<file path="src/rtl/ncl_add_initiator.sv">
// rtl/ncl_add_initiator.sv - binary request/response front end driving an NCL dual-rail adder
//
// Purpose:
//   Accepts a binary add request (op_a, op_b, op_cin), presents it to an NCL
//   adder as a dual-rail DATA wavefront, and collects the dual-rail result.
//   It then runs the NULL return-to-zero phase and hands the decoded binary
//   result back on a valid/ready response port. Each handshake phase is
//   watched by a cycle counter. The result is flagged with rsp_err if the
//   adder stalls or returns an illegal rail pair.
//
// Ports:
//   clk          single clock, all state changes on its rising edge
//   init         asynchronous active-high reset
//   req_valid    host request strobe          req_ready   initiator idle and accepting
//   op_a, op_b   binary operands              op_cin      binary carry-in
//   rsp_valid    result available             rsp_ready   host takes the result
//   rsp_sum      binary sum                   rsp_cout    binary carry-out
//   rsp_err      timeout or illegal rail code seen during this operation
//   A, B         dual-rail operands, bit i on [2i] false rail / [2i+1] true rail
//   carryin      dual-rail carry-in ([0] false, [1] true)
//   ABCOMP       per-bit completion from the adder for A/B
//   carryinCOMP  completion from the adder for carryin
//   sum          dual-rail sum from the adder
//   carryout     dual-rail carry-out from the adder
//   sumCOMP      per-bit acknowledge back to the adder for sum
//   carryCOMP    acknowledge back to the adder for carryout

module ncl_add_initiator #(
    parameter int WIDTH   = 4,
    parameter int TIMEOUT = 255
) (
    input  logic                 clk,
    input  logic                 init,
    input  logic                 req_valid,
    output logic                 req_ready,
    input  logic [WIDTH-1:0]     op_a,
    input  logic [WIDTH-1:0]     op_b,
    input  logic                 op_cin,
    output logic                 rsp_valid,
    input  logic                 rsp_ready,
    output logic [WIDTH-1:0]     rsp_sum,
    output logic                 rsp_cout,
    output logic                 rsp_err,
    output logic [2*WIDTH-1:0]   A,
    output logic [2*WIDTH-1:0]   B,
    output logic [1:0]           carryin,
    input  logic [WIDTH-1:0]     ABCOMP,
    input  logic                 carryinCOMP,
    input  logic [2*WIDTH-1:0]   sum,
    input  logic [1:0]           carryout,
    output logic [WIDTH-1:0]     sumCOMP,
    output logic                 carryCOMP
);

    localparam logic [2:0] S_IDLE    = 3'd0;
    localparam logic [2:0] S_TX_DATA = 3'd1;
    localparam logic [2:0] S_TX_NULL = 3'd2;
    localparam logic [2:0] S_ACK_REL = 3'd3;
    localparam logic [2:0] S_RESP    = 3'd4;

    // The counter value seen at the last permitted edge of a phase; the phase
    // has then lasted TIMEOUT cycles.
    localparam logic [15:0] LP_CNT_LAST = 16'(TIMEOUT - 1);

    // ------------------------------------------------------------------
    // Two-flop synchronizers for everything arriving from the async adder
    // ------------------------------------------------------------------
    logic [WIDTH-1:0]   r_abcomp_s1, r_abcomp_s2;
    logic               r_cicomp_s1, r_cicomp_s2;
    logic [2*WIDTH-1:0] r_sum_s1,    r_sum_s2;
    logic [1:0]         r_cout_s1,   r_cout_s2;

    always_ff @(posedge clk or posedge init) begin
        if (init) begin
            r_abcomp_s1 <= '0;
            r_abcomp_s2 <= '0;
            r_cicomp_s1 <= 1'b0;
            r_cicomp_s2 <= 1'b0;
            r_sum_s1    <= '0;
            r_sum_s2    <= '0;
            r_cout_s1   <= 2'b00;
            r_cout_s2   <= 2'b00;
        end else begin
            r_abcomp_s1 <= ABCOMP;
            r_abcomp_s2 <= r_abcomp_s1;
            r_cicomp_s1 <= carryinCOMP;
            r_cicomp_s2 <= r_cicomp_s1;
            r_sum_s1    <= sum;
            r_sum_s2    <= r_sum_s1;
            r_cout_s1   <= carryout;
            r_cout_s2   <= r_cout_s1;
        end
    end

    // ------------------------------------------------------------------
    // Inbound wavefront classification (synchronized values only)
    // ------------------------------------------------------------------
    logic             w_complete;
    logic             w_null;
    logic             w_illegal;
    logic [WIDTH-1:0] w_dec_sum;
    logic             w_dec_cout;
    logic             w_comp_all1;
    logic             w_comp_all0;

    always_comb begin
        w_complete = 1'b1;
        w_null     = 1'b1;
        w_illegal  = 1'b0;
        w_dec_sum  = '0;
        for (int i = 0; i < WIDTH; i++) begin
            // Equal rails are either 00 (still null) or 11 (illegal): not complete.
            if (r_sum_s2[2*i] == r_sum_s2[2*i+1]) begin
                w_complete = 1'b0;
            end
            if (r_sum_s2[2*i] | r_sum_s2[2*i+1]) begin
                w_null = 1'b0;
            end
            if (r_sum_s2[2*i] & r_sum_s2[2*i+1]) begin
                w_illegal = 1'b1;
            end
            w_dec_sum[i] = r_sum_s2[2*i+1];
        end
        if (r_cout_s2[0] == r_cout_s2[1]) begin
            w_complete = 1'b0;
        end
        if (r_cout_s2[0] | r_cout_s2[1]) begin
            w_null = 1'b0;
        end
        if (r_cout_s2[0] & r_cout_s2[1]) begin
            w_illegal = 1'b1;
        end
    end

    assign w_dec_cout  = r_cout_s2[1];
    assign w_comp_all1 = (&r_abcomp_s2) & r_cicomp_s2;
    assign w_comp_all0 = ~(|r_abcomp_s2) & ~r_cicomp_s2;

    // Binary to dual-rail: a 1 raises the true rail, a 0 raises the false rail.
    function automatic logic [2*WIDTH-1:0] f_enc(input logic [WIDTH-1:0] v);
        logic [2*WIDTH-1:0] r;
        r = '0;
        for (int i = 0; i < WIDTH; i++) begin
            r[2*i+:2] = v[i] ? 2'b10 : 2'b01;
        end
        return r;
    endfunction

    // ------------------------------------------------------------------
    // Control FSM. Every outbound rail, acknowledge and response signal is a
    // flop, so the adder never sees a combinational glitch.
    // ------------------------------------------------------------------
    logic [2:0]         r_state;
    logic [15:0]        r_cnt;
    logic               r_req_ready;
    logic [2*WIDTH-1:0] r_a_rail;
    logic [2*WIDTH-1:0] r_b_rail;
    logic [1:0]         r_ci_rail;
    logic [WIDTH-1:0]   r_sum_ack;
    logic               r_cout_ack;
    logic               r_rsp_valid;
    logic [WIDTH-1:0]   r_rsp_sum;
    logic               r_rsp_cout;
    logic               r_rsp_err;

    always_ff @(posedge clk or posedge init) begin
        if (init) begin
            r_state     <= S_IDLE;
            r_cnt       <= '0;
            r_req_ready <= 1'b0;
            r_a_rail    <= '0;
            r_b_rail    <= '0;
            r_ci_rail   <= 2'b00;
            r_sum_ack   <= '0;
            r_cout_ack  <= 1'b0;
            r_rsp_valid <= 1'b0;
            r_rsp_sum   <= '0;
            r_rsp_cout  <= 1'b0;
            r_rsp_err   <= 1'b0;
        end else begin
            case (r_state)
                S_IDLE: begin
                    r_req_ready <= 1'b1;
                    // Only accept once req_ready is visible to the host. IDLE
                    // is the sole entry to TX_DATA, so the DATA wavefront
                    // never overlaps an outstanding completion.
                    if (req_valid && r_req_ready) begin
                        r_a_rail    <= f_enc(op_a);
                        r_b_rail    <= f_enc(op_b);
                        r_ci_rail   <= op_cin ? 2'b10 : 2'b01;
                        r_rsp_sum   <= '0;
                        r_rsp_cout  <= 1'b0;
                        r_rsp_err   <= 1'b0;
                        r_cnt       <= '0;
                        r_req_ready <= 1'b0;
                        r_state     <= S_TX_DATA;
                    end
                end

                S_TX_DATA: begin
                    if (w_illegal) begin
                        // A corrupt result is discarded but the NULL phase still
                        // runs so the adder returns to a clean state.
                        r_rsp_err  <= 1'b1;
                        r_rsp_sum  <= '0;
                        r_rsp_cout <= 1'b0;
                        r_a_rail   <= '0;
                        r_b_rail   <= '0;
                        r_ci_rail  <= 2'b00;
                        r_sum_ack  <= '1;
                        r_cout_ack <= 1'b1;
                        r_cnt      <= '0;
                        r_state    <= S_TX_NULL;
                    end else if (w_comp_all1 && w_complete) begin
                        r_rsp_sum  <= w_dec_sum;
                        r_rsp_cout <= w_dec_cout;
                        r_a_rail   <= '0;
                        r_b_rail   <= '0;
                        r_ci_rail  <= 2'b00;
                        r_sum_ack  <= '1;
                        r_cout_ack <= 1'b1;
                        r_cnt      <= '0;
                        r_state    <= S_TX_NULL;
                    end else if (r_cnt == LP_CNT_LAST) begin
                        r_rsp_err   <= 1'b1;
                        r_rsp_sum   <= '0;
                        r_rsp_cout  <= 1'b0;
                        r_a_rail    <= '0;
                        r_b_rail    <= '0;
                        r_ci_rail   <= 2'b00;
                        r_sum_ack   <= '0;
                        r_cout_ack  <= 1'b0;
                        r_rsp_valid <= 1'b1;
                        r_state     <= S_RESP;
                    end else begin
                        r_cnt <= r_cnt + 16'd1;
                    end
                end

                S_TX_NULL: begin
                    if (w_comp_all0 && w_null) begin
                        r_sum_ack  <= '0;
                        r_cout_ack <= 1'b0;
                        r_state    <= S_ACK_REL;
                    end else if (r_cnt == LP_CNT_LAST) begin
                        r_rsp_err   <= 1'b1;
                        r_rsp_sum   <= '0;
                        r_rsp_cout  <= 1'b0;
                        r_sum_ack   <= '0;
                        r_cout_ack  <= 1'b0;
                        r_rsp_valid <= 1'b1;
                        r_state     <= S_RESP;
                    end else begin
                        r_cnt <= r_cnt + 16'd1;
                    end
                end

                S_ACK_REL: begin
                    // Acknowledges were dropped on entry; hold them low one
                    // cycle so the adder sees the release before the response.
                    r_rsp_valid <= 1'b1;
                    r_state     <= S_RESP;
                end

                S_RESP: begin
                    if (rsp_ready) begin
                        r_rsp_valid <= 1'b0;
                        r_req_ready <= 1'b1;
                        r_state     <= S_IDLE;
                    end
                end

                default: begin
                    r_a_rail    <= '0;
                    r_b_rail    <= '0;
                    r_ci_rail   <= 2'b00;
                    r_sum_ack   <= '0;
                    r_cout_ack  <= 1'b0;
                    r_rsp_valid <= 1'b0;
                    r_req_ready <= 1'b0;
                    r_state     <= S_IDLE;
                end
            endcase
        end
    end

    assign req_ready = r_req_ready;
    assign rsp_valid = r_rsp_valid;
    assign rsp_sum   = r_rsp_sum;
    assign rsp_cout  = r_rsp_cout;
    assign rsp_err   = r_rsp_err;
    assign A         = r_a_rail;
    assign B         = r_b_rail;
    assign carryin   = r_ci_rail;
    assign sumCOMP   = r_sum_ack;
    assign carryCOMP = r_cout_ack;

endmodule
</file>
<file path="config.mk">
export PLATFORM = ihp-sg13g2
export DESIGN_NAME = ncl_add_initiator
export DESIGN_NICKNAME = d
export VERILOG_FILES = /design/src/rtl/ncl_add_initiator.sv
export SDC_FILE = /design/constraint.sdc
export NUM_CORES = 1
export LEC_CHECK = 0
export BUFFER_PORTS_ARGS = -buffer_cell sg13g2_buf_2
export CAP_MARGIN = 25
export CORE_ASPECT_RATIO = 1.75
export CORE_MARGIN = 25
export CORE_UTILIZATION = 50
export CTS_CLUSTER_SIZE = 8
export DETAILED_ROUTE_END_ITERATION = 10
export PLACE_DENSITY_LB_ADDON = 0.15
export SYNTH_ARGS = -nofsm -noshare
export SYNTH_HDL_FRONTEND = slang
export SYNTH_SLANG_ARGS = --single-unit
</file>
<file path="constraint.sdc">
create_clock -name clk -period 1.84 [get_ports clk]
set_input_delay 0.368 -clock clk [delete_from_list [all_inputs] [get_ports clk]]
set_output_delay 0.368 -clock clk [all_outputs]
set_load 0.02 [all_outputs]
</file>
# After elaboration in Yosys (flattened, before gate mapping)
# Index checks and enable logic that the tools add are counted.
# Widths: inputs -> output; s select.
# word_totals
regBits	80
output_inout_bits	31
inputBits	28
wordCells	156
# op_classes
reduce_logical	16
eq_ne	17
n_addsub	1
muxes	85
n_bitwise	17
# op_table
cell	n
$mux 16	5
$pmux 16 s3	1
$pmux 8 s3	2
$mux 8	5
$mux 4	9
$mux 1	35
$mux 2	13
$pmux 4 s3	2
$mux 3	6
$add 16x1->16 const B	1
$eq 16x8->1 const B	1
$pmux 3 s5	1
$pmux 1 s3	4
$ne 2x2->1 const B	5
$reduce_or 3->1	3
$reduce_and 4->1	2
$and 1x1->1	7
$eq 3x2->1 const B	2
$pmux 2 s3	1
$reduce_and 3->1	2
$eq 1x1->1	5
$not 1->1	5
$or 1x1->1	5
$pmux 1 s5	1
other kinds (10)	13

# Longest topological paths before layout
# Gate-level depths: netlist of the first run.
# logic_depth
ltp_word	10
depth_mapped	9
mapped_depth_nobuf	6

# Least setup slack after synthesis of the first run
# OpenSTA, ideal clock, no wires.
# synth_path
path_type	reg2reg
start	reg r_cnt[8]
end	reg r_b_rail[1], in the netlist B[1]
arrival_ns	1.082
slack_ns	0.640
path_stages_with_launch	9
path_buffers	2
cell_sequence	dfrbpq_1 > or4_1 > nor4_2 > a221oi_1 > a21o_1 > buf_8 > buf_16 > a22oi_1 > inv_1
# synth_via
elab_chain_len	3
# synth_lines
element	line	text
start: declaration	154	logic [15:0] r_cnt;
start signal: assignment	236	r_cnt <= r_cnt + 16'd1;
start signal: assignment	254	r_cnt <= r_cnt + 16'd1;
$eq 16x8->1	224	end else if (r_cnt == LP_CNT_LAST) begin
$ne 4x4->1 (no line)	-	
$reduce_and 3->1 (no line)	-	
end signal: assignment	189	r_b_rail <= f_enc(op_b);
end: declaration	157	logic [2*WIDTH-1:0] r_b_rail;
# No other way between the ends.
# A chain may end at the register's enable or synchronous reset.

# Worst setup path after layout of the first run
# layout_path
start	reg r_sum_s2[3]
end	reg r_rsp_err, in the netlist rsp_err
# layout_via
elab_chain_len	8
elab_cells_between_ends	22
cone_classes	eq/ne: 3; mux: 14; bitwise: 2; reduce/logical: 3
# layout_lines
element	line	text
start: declaration	70	logic [2*WIDTH-1:0] r_sum_s1, r_sum_s2;
start signal: assignment	89	r_sum_s2 <= r_sum_s1;
$eq 1x1->1 / $or 1x1->1 (equally long branches)	113, 116	
$mux 1, on equally long branches (3 in a row)	113, 116	
$mux 1, on equally long branches	124, 127	
$logic_and 1x1->1, on equally long branches	214, 241	
$ne 3x3->1 (no line) / $ne 2x2->1 (equally long branches)	-	
$reduce_and 4->1 (no line)	-	
end signal: assignment	204	r_rsp_err <= 1'b1;
end signal: assignment	225	r_rsp_err <= 1'b1;
end signal: assignment	246	r_rsp_err <= 1'b1;
end: declaration	164	logic r_rsp_err;
# Parallel ways exist; a longest one is shown, timed or not.

==> results.txt, run 1 <==
----------------------------------------------------
[Status]
  Outcome ... complete, but fails checks
  Failing checks ... max-fanout violations

[Floorplanning]
  Area of the die ... 25810 um2
  Vert. Die Dim ... 194.6 um
  Number of well-tap cells placed ... 0
  Number of core rows ... 37
  Count of boundary I/O pins ... 59
  Core area ... between 10000 and 15000 um2
  Horizontal die dimension ... 132.6 um
  Initial Util ... a little over half

[Power and ir drop]
  Leakage ... 0.3125 uW
  Pwr/cell area ... about 760 nW/um2
  Worst IR Drop VDD ... around 10 mV

[Cells and area]
  ANT cells ... 0
  # nets final ... 414
  Area growth syn-to-layout ... 22.20%
  Most frequent cells in the layout ... sg13g2_dfrbpq_1, sg13g2_buf_2, sg13g2_nor2_1
  FILL cells ... 570
  Most frequent standard cell in the layout excluding fill and tap cells ... sg13g2_dfrbpq_1
  Share of post-route cells with drive strength above 1 ... a little over a fifth

[Global routing]
  Antenna violations before repair ... 0
  Largest net degree at the start of global routing ... 17
  Global-route wire length before repair ... 16190 um
  Metal4 Resource Use GR ... 0%
  Number of global-route vias before repair ... 2444
  Busiest layer in global routing ... Metal2
  Final global-route overflow total ... 0
  Metal3 GRT Util ... under 10%
  Overall routing resource usage ... around 5.7%
  Metal2 Resource Use GR ... 15.84%

[Clock network]
  Number of buffers inserted by post-CTS setup repair ... 0
  Clock sink count ... 80
  CTS root buffer ... sg13g2_buf_8
  Hold bufs inserted after CTS ... 0
  Htree depth ... 4
  Inserted Clock Buffers ... 17
  CTS clock-pin slew for the worst setup and hold paths ... 0.03 ns
  TritonCTS clock tree ... done
  Cells resized by post-CTS repair ... 0
  Buffer depth of the longest clock path ... 2
  Insertion delay of the later-clocked pin in the worst-skew pair ... 0.29 ns

[Timing]
  Final sum of negative setup slack ... 0 ns
  Slew margin rel. ... 79.58%
  Slew of the pin with the lowest slew margin ... 0.5120 ns
  Worst clock skew on the final layout ... 0.005117 ns
  Unrepaired setup endpoints after global routing ... no
  Achievable frequency ... 713.0 MHz
  Number of failing hold endpoints at the final stage ... 0
  Max-slew violation total from the final report ... 0
  Final WS setup ... 0.4375 ns
  Number of max-fanout violations in the final report ... 1
  Final setup fails ... 0
  Tmin final ... 1.402 ns
  Final period utilization ... 76.22%
  Worst Hold Margin ... 0.1675 ns

[Setup path]
  Data required time of the worst path ... a little under 2 ns
  Depth of the worst register-to-register path ... 6
  Worst flop-to-flop path startpoint ... r_sum_s2[3]
  Endpoint of the worst register-to-register path ... rsp_err
  CP max stage delay ... 0.32 ns
  CP Max Fanout ... 7
  Arrival time worst endpoint ... 1.55 ns
  Critical Path Sink Type ... flip-flop
  Slowest CP cell ... sg13g2_nor2b_1
  Crit-path most repeated cell ... sg13g2_nor2_1
  Worst-path cell chain ... nor2_1, nor4_1, a21o_2, nor2b_1, nor2_1, o21ai_1
  Type of origin of the critical path ... flip-flop
  FF-to-FF setup slack ... 0.44 ns
  Start-to-end type of the worst setup path ... reg2reg

[Detailed routing]
  Per-cell via count in the routed design ... 5.992
  Vias post-DR ... 2301
  Initial DRC count ... 88
  Total routed wirelength ... about 10000 um
  Remaining DRCs ... 0
  Post-route antenna net violation count ... 0
  Number of optimization iterations in the first detailed-route pass ... 4
  Average routed wire per standard cell ... approximately 26 um

[Logic synthesis]
  Sequential share of the synthesized area ... 65.60%
  Synthesized instance count ... 294
  Count of warnings emitted by yosys ... 1
  Synth Net Count ... 322
  Total standard cell area after synthesis ... 5975 um2
  Post-synth cell types ... 33
  Post-synthesis register bit count ... 80
  Average footprint of a synthesized cell ... 20.32 um2

[Run]
  Max-capacitance violation count ... 0

[Min path]
  Worst hold path endpoint ... r_cout_s1[0]
  Hold depth ... 1
  Type of the tightest min-delay check ... in2reg
  Hold wc startpoint ... carryout[0]

[Place]
  Global placement routability congestion ... 0.5135
  Worst slack at placement ... roughly 0.36 ns
  Number of port buffers ... 58
  HPWL after detailed placement ... 8052 um

----------------------------------------------------
==> Yosys cell counts, drive strengths merged <==
| cell type | n | share of area, % |
|---|---|---|
| or3 | 3 | 0.64 |
| or2 | 3 | 0.46 |
| and4 | 2 | 0.49 |
| a21oi | 7 | 1.2 |
| nor3 | 5 | 0.76 |
| inv | 17 | 1.5 |
| o21ai | 23 | 3.5 |
| nand4 | 9 | 1.6 |
| nand3b | 1 | 0.21 |
| nand2b | 4 | 0.70 |
| buf | 11 | 2.4 |
| a221oi | 3 | 0.73 |
| nand3 | 10 | 1.5 |
| xor2 | 10 | 2.4 |
| or4 | 1 | 0.24 |
| nor2b | 3 | 0.52 |
| nor2 | 32 | 3.9 |
| nor4 | 4 | 0.91 |
| a21o | 11 | 2.4 |
| nand2 | 31 | 3.8 |
| dfrbpq | 80 | 66 |
| a22oi | 14 | 2.5 |
| xnor2 | 5 | 1.2 |
| and2 | 4 | 0.61 |
| and3 | 1 | 0.21 |
==> sequential cells by signal, indices dropped and copies added (netlist names), 2 cells and up <==
name         cells
A                8
B                8
carryin          2
r_abcomp_s1      4
r_abcomp_s2      4
r_cnt           16
r_cout_s1        2
r_cout_s2        2
r_state          3
r_sum_s1         8
r_sum_s2         8
rsp_sum          4
sumCOMP          4
==> final cells by class <==
cell class,count,area (um2),share of cell area [%]
repair buffers,84,716.7,9.816
flip-flops and latches,80,3919,53.68
clock buffers,17,749.3,10.26
inverters,17,94.35,1.292
multi-input cells,186,1822,24.95
==> critical path: cells and delay by family (launching register included) <==
family | cells | cell delay [ns]
flops | 1 | 0.19
compound gates | 2 | 0.32
simple gates | 4 | 0.75
==> where the power goes <==
part	total, uW	internal (uW)	switching [uW]
clock	1810	1300	508
combinational	940	349	591
sequential	2770	2670	96.1
==> worst max-delay path by stage <==
stage	from	endpoint	slack [ns]	cells past startpoint
2_1_floorplan	init	A[0]	0.57	1
3_3_place_gp	req_valid	A[1]	0.36	8
3_5_place_dp	req_valid	B[5]	0.36	8
4_1_cts	r_sum_s2[3]	r_cnt[7]	0.45	7
5_1_grt	r_sum_s2[3]	r_cnt[15]	0.28	7
6_report	r_sum_s2[3]	rsp_err	0.44	6
==> layer usage <==
| metal | vias up | routed length [um] |
|---|---|---|
| Metal5 | - | 21 |
| Metal4 | 3 | 216 |
| Metal3 | 42 | 3726 |
| Metal2 | 998 | 6128 |
| Metal1 | 1258 | - |
==> cells by family (layout without fill, tap and decap cells) <==
logic type,count (synthesis),after routing,synth area share [%]
buffers and inverters,28,118,3.918
XOR/XNOR,15,15,3.644
AO/OA/AOI/OAI,58,58,10.29
flip-flops,80,80,65.60
AND/OR/NAND/NOR,113,113,16.55
==> through the flow <==
stage	instances	power, uW	area, um2	utilization [%]
global placement	367	3720	6552	57.07
detailed placement	367	3742	6552	57.07
floorplan	294	3499	5977	-
CTS	384	5562	7301	63.60
global route	384	5749	7301	63.60
finish	384	5515	7301	63.60
Note: power is estimated with default switching activity, not from simulation.
==> run 2: changes to the inputs <==
Settings changed: ABC_AREA from default to 1.
Clock period 1.84 ns to 1.2 ns, I/O delays scaled along.
==> run 2 against run 1 <==
Effect of this change: the run still ends with max-fanout violations unresolved; global-route usage grew 0.78 points; first-iteration DRC count up 76%; clock-buffer cell count unchanged; combinational power increased to 3.2 times the previous value.
==> results.txt, run 2 <==
----------------------------------------------------
[Place]
  DP Area ... 7363 um2
  Placed instance count ... a little under 500
  HPWL after detailed placement ... 9489 um
  Global placement routability congestion ... about 0.52
  Number of port buffers ... between 50 and 60

[Detailed routing]
  Number of optimization iterations in the first detailed-route pass ... 4
  Per-cell via count in the routed design ... ~5.6
  Total routed wirelength ... 12220 um
  Initial DRC count ... 155
  Metal3 wirelength from detailed routing ... 4276 um
  Metal4 layer wire length in the routed design ... roughly 350 um
  Post-route antenna net violation count ... 0
  Routed length on Metal2 ... 7558 um
  Average routed wire per standard cell ... 23.96 um
  Remaining DRCs ... 0
  Vias post-DR ... 2844

[Power and ir drop]
  Net switching power ... 2772 uW
  Flop pwr share ... 43.4%
  Internal ... around 7500 uW
  Power share of the combinational group ... 29.3%
  Worst IR Drop VDD ... 12.17 mV
  Clock power share ... between 20% and 30%
  Net switching share of the total power ... 26.92%
  Leakage ... approximately 0.32 uW
  Pwr/cell area ... 1222 nW/um2

[Setup path]
  Start-to-end type of the worst setup path ... reg2reg
  Worst-path cell chain ... nand3_1, nor3_1, nand4_1, buf_4, nand2_2, nand2_2, buf_8, nand2_1, nand2_1
  Endpoint of the worst register-to-register path ... A[6]
  CP max stage delay ... 0.19 ns
  Type of origin of the critical path ... flip-flop
  Critical Path Sink Type ... flip-flop
  Critical path startpoint ... r_cnt[1]
  Arrival time worst endpoint ... 1.37 ns
  Worst Path Buf+Inv ... 2
  Depth of the worst register-to-register path ... 9
  CP Max Fanout ... 8
  Data required time of the worst path ... between 1 and 1.5 ns
  Family with the most delay on the worst path ... simple AND/OR/NAND/NOR gates
  FF-to-FF setup slack ... 0.0008 ns
  Worst flop-to-flop path startpoint ... r_cnt[1]
  Slowest CP cell ... sg13g2_dfrbpq_1

[Timing]
  Number of max-fanout violations in the final report ... 1
  Worst clock skew on the final layout ... 0.008515 ns
  Achievable frequency ... 833.9 MHz
  Max-slew violation total from the final report ... 0
  Tmin final ... ~1.2 ns
  Worst Hold Margin ... 0.03201 ns
  Slew of the pin with the lowest slew margin ... 0.2253 ns
  Number of failing hold endpoints at the final stage ... 0
  Slew margin rel. ... 91.01%
  Unrepaired setup endpoints after global routing ... yes
  Final setup fails ... 0
  Final sum of negative setup slack ... 0 ns
  Final period utilization ... 99.93%

[Global routing]
  Final global-route overflow total ... 0
  Number of global-route vias before repair ... 2802
  Global-route wire length before repair ... 18780 um
  Largest net degree at the start of global routing ... 17
  Overall routing resource usage ... 6.481%
  Antenna violations before repair ... 0

[Cells and area]
  Final design utilization ... 67.30%
  Register with the most flip-flops ... r_cnt
  # nets final ... 540
  FILL cells ... 600
  Post-route design area ... roughly 8400 um2
  Area used by multi-input combinational logic ... 2408 um2
  Max FFs per register ... 16
  Filler-free cell count of the finished design ... 510
  Storage element area ... 3932 um2
  Share of post-route cells with drive strength above 1 ... 35.49%
  Most frequent cells in the layout ... sg13g2_dfrbpq_1, sg13g2_buf_2, sg13g2_nand2_1
  ANT cells ... 0
  Most frequent standard cell in the layout excluding fill and tap cells ... sg13g2_dfrbpq_1
  Area growth syn-to-layout ... 31.50%

[Clock network]
  Insertion delay of the later-clocked pin in the worst-skew pair ... 0.30 ns
  Buffer depth of the longest clock path ... 2
  TritonCTS clock tree ... done
  Htree depth ... 4
  Inserted Clock Buffers ... 17
  CTS clock-pin slew for the worst setup and hold paths ... approximately 0.03 ns
  Clock sink count ... 80
  CTS root buffer ... sg13g2_buf_8

[Logic synthesis]
  Average footprint of a synthesized cell ... approximately 17 um2
  Most frequent cells after synthesis ... sg13g2_dfrbpq_1, sg13g2_nand2_1, sg13g2_nor2_1, sg13g2_nand3_1, sg13g2_inv_1
  Main flop type after synthesis ... sg13g2_dfrbpq_1
  Total standard cell area after synthesis ... approximately 6400 um2
  Cell types occupying the most area after synthesis ... sg13g2_dfrbpq_1, sg13g2_nand2_1, sg13g2_nor2_1
  Synthesized instance count ... 376
  Post-synthesis cell type with the largest combined area ... sg13g2_dfrbpq_1
  Synth Net Count ... 404
  Fraction of synthesized cell area taken by the top area cell type ... 61.14%
  Post-synthesis register bit count ... 80
  Sequential share of the synthesized area ... 61.14%
  Post-synth cell types ... 27
  Count of warnings emitted by yosys ... 1
  Dominant cell by count in the synthesized netlist ... sg13g2_dfrbpq_1

[Floorplanning]
  Horizontal die dimension ... 135.6 um
  Core area ... between 10000 and 15000 um2
  Count of boundary I/O pins ... 59
  Initial Util ... 51.18%
  Number of well-tap cells placed ... 0
  Area of the die ... 27090 um2
  Number of core rows ... 39
  Vert. Die Dim ... approximately 200 um

[Min path]
  Hold depth ... 1
  Worst hold path endpoint ... r_sum_s1[3]
  Hold wc startpoint ... sum[3]
  Type of the tightest min-delay check ... in2reg

[Run]
  Max-capacitance violation count ... 0

[Status]
  Failing checks ... max-fanout violations
  Outcome ... complete, but fails checks

----------------------------------------------------
-- run 2: cell count changes after synthesis, moves of 12 or more --
| cell | before | now |
|---|---|---|
| sg13g2_nand2_1 | 31 | 73 |
| sg13g2_nand2_2 | 0 | 27 |
| sg13g2_nand3_1 | 10 | 37 |
| sg13g2_nor2_1 | 32 | 51 |
| sg13g2_o21ai_1 | 23 | 5 |
| sg13g2_a22oi_1 | 14 | 1 |
| sg13g2_inv_1 | 17 | 29 |
| sg13g2_nor3_1 | 5 | 17 |
-- run 2: logic make-up after synthesis --
| logic type | Yosys count | share of synthesized area, % |
|---|---|---|
| AO/OA/AOI/OAI | 20 | 3.113 |
| XOR/XNOR | 3 | 0.6793 |
| buffers and inverters | 38 | 3.878 |
| flip-flops | 80 | 61.14 |
| multiplexers | 1 | 0.2830 |
| AND/OR/NAND/NOR | 234 | 30.91 |
-- run 2: how the worst max path moves through the flow --
stage	depth (start not counted)	slack, ns	endpoint
final	9	0.0008	A[6]
after global routing	9	-0.09	A[6]
after CTS	8	-0.0005	B[2]
after detailed placement	8	-0.02	A[2]
after global placement	8	0.005	B[0]
after floorplan	1	0.06	A[0]
-- run 2: cell type report --
type / instances / share of cell area [%]
flip-flops and latches: 80 / 46.64
repair buffers: 123 / 13.58
clock buffers: 17 / 8.889
multi-input cells: 258 / 28.56
inverters: 32 / 2.325
-- run 2: power by group through the flow --
stage                     Combinational [uW]  Clock [uW]  Sequential (uW)
after floorplan                         1510           0             4620
after global placement                  2730           0             4490
after detailed placement                2790           0             4480
after CTS                               2820        2860             4460
after global routing                    3360        2970             4510
final                                   3010        2810             4470
-- run 2: stage by stage --
stage               setup WS (ns)  total power [uW]
floorplan                 0.05583              6136
global placement         0.005048              7214
detailed placement       -0.01927              7276
CTS                    -0.0004911             10140
global route             -0.09041             10850
finish                  0.0007994             10300
-- run 2: worst register-to-register path, stage delays in order (launching register included) --
cell             delay [ns]
sg13g2_dfrbpq_1        0.19
sg13g2_nand3_1         0.12
sg13g2_nor3_1          0.13
sg13g2_nand4_1         0.16
sg13g2_buf_4           0.12
sg13g2_nand2_2         0.07
sg13g2_nand2_2         0.10
sg13g2_buf_8           0.11
sg13g2_nand2_1         0.04
sg13g2_nand2_1         0.04
-- run 2: per-layer routing --
layer	part of all wire, %	vias up	GRT usage [%]
Metal5	0.32	-	0
Metal4	2.8	2	0.1024
Metal3	35	64	8.521
Metal1	-	1549	-
Metal2	62	1229	18.37
-- run 2: timing repair --
item | 4_1_cts | 5_1_grt
pin swaps | 1 | 13
gates resized for setup | 2 | 50
gates cloned | 0 | 0
hold buffers | 0 | 2
setup endpoints to repair | 17 | 43
endpoints found under the hold margin | 0 | 2
setup buffers | 1 | 10
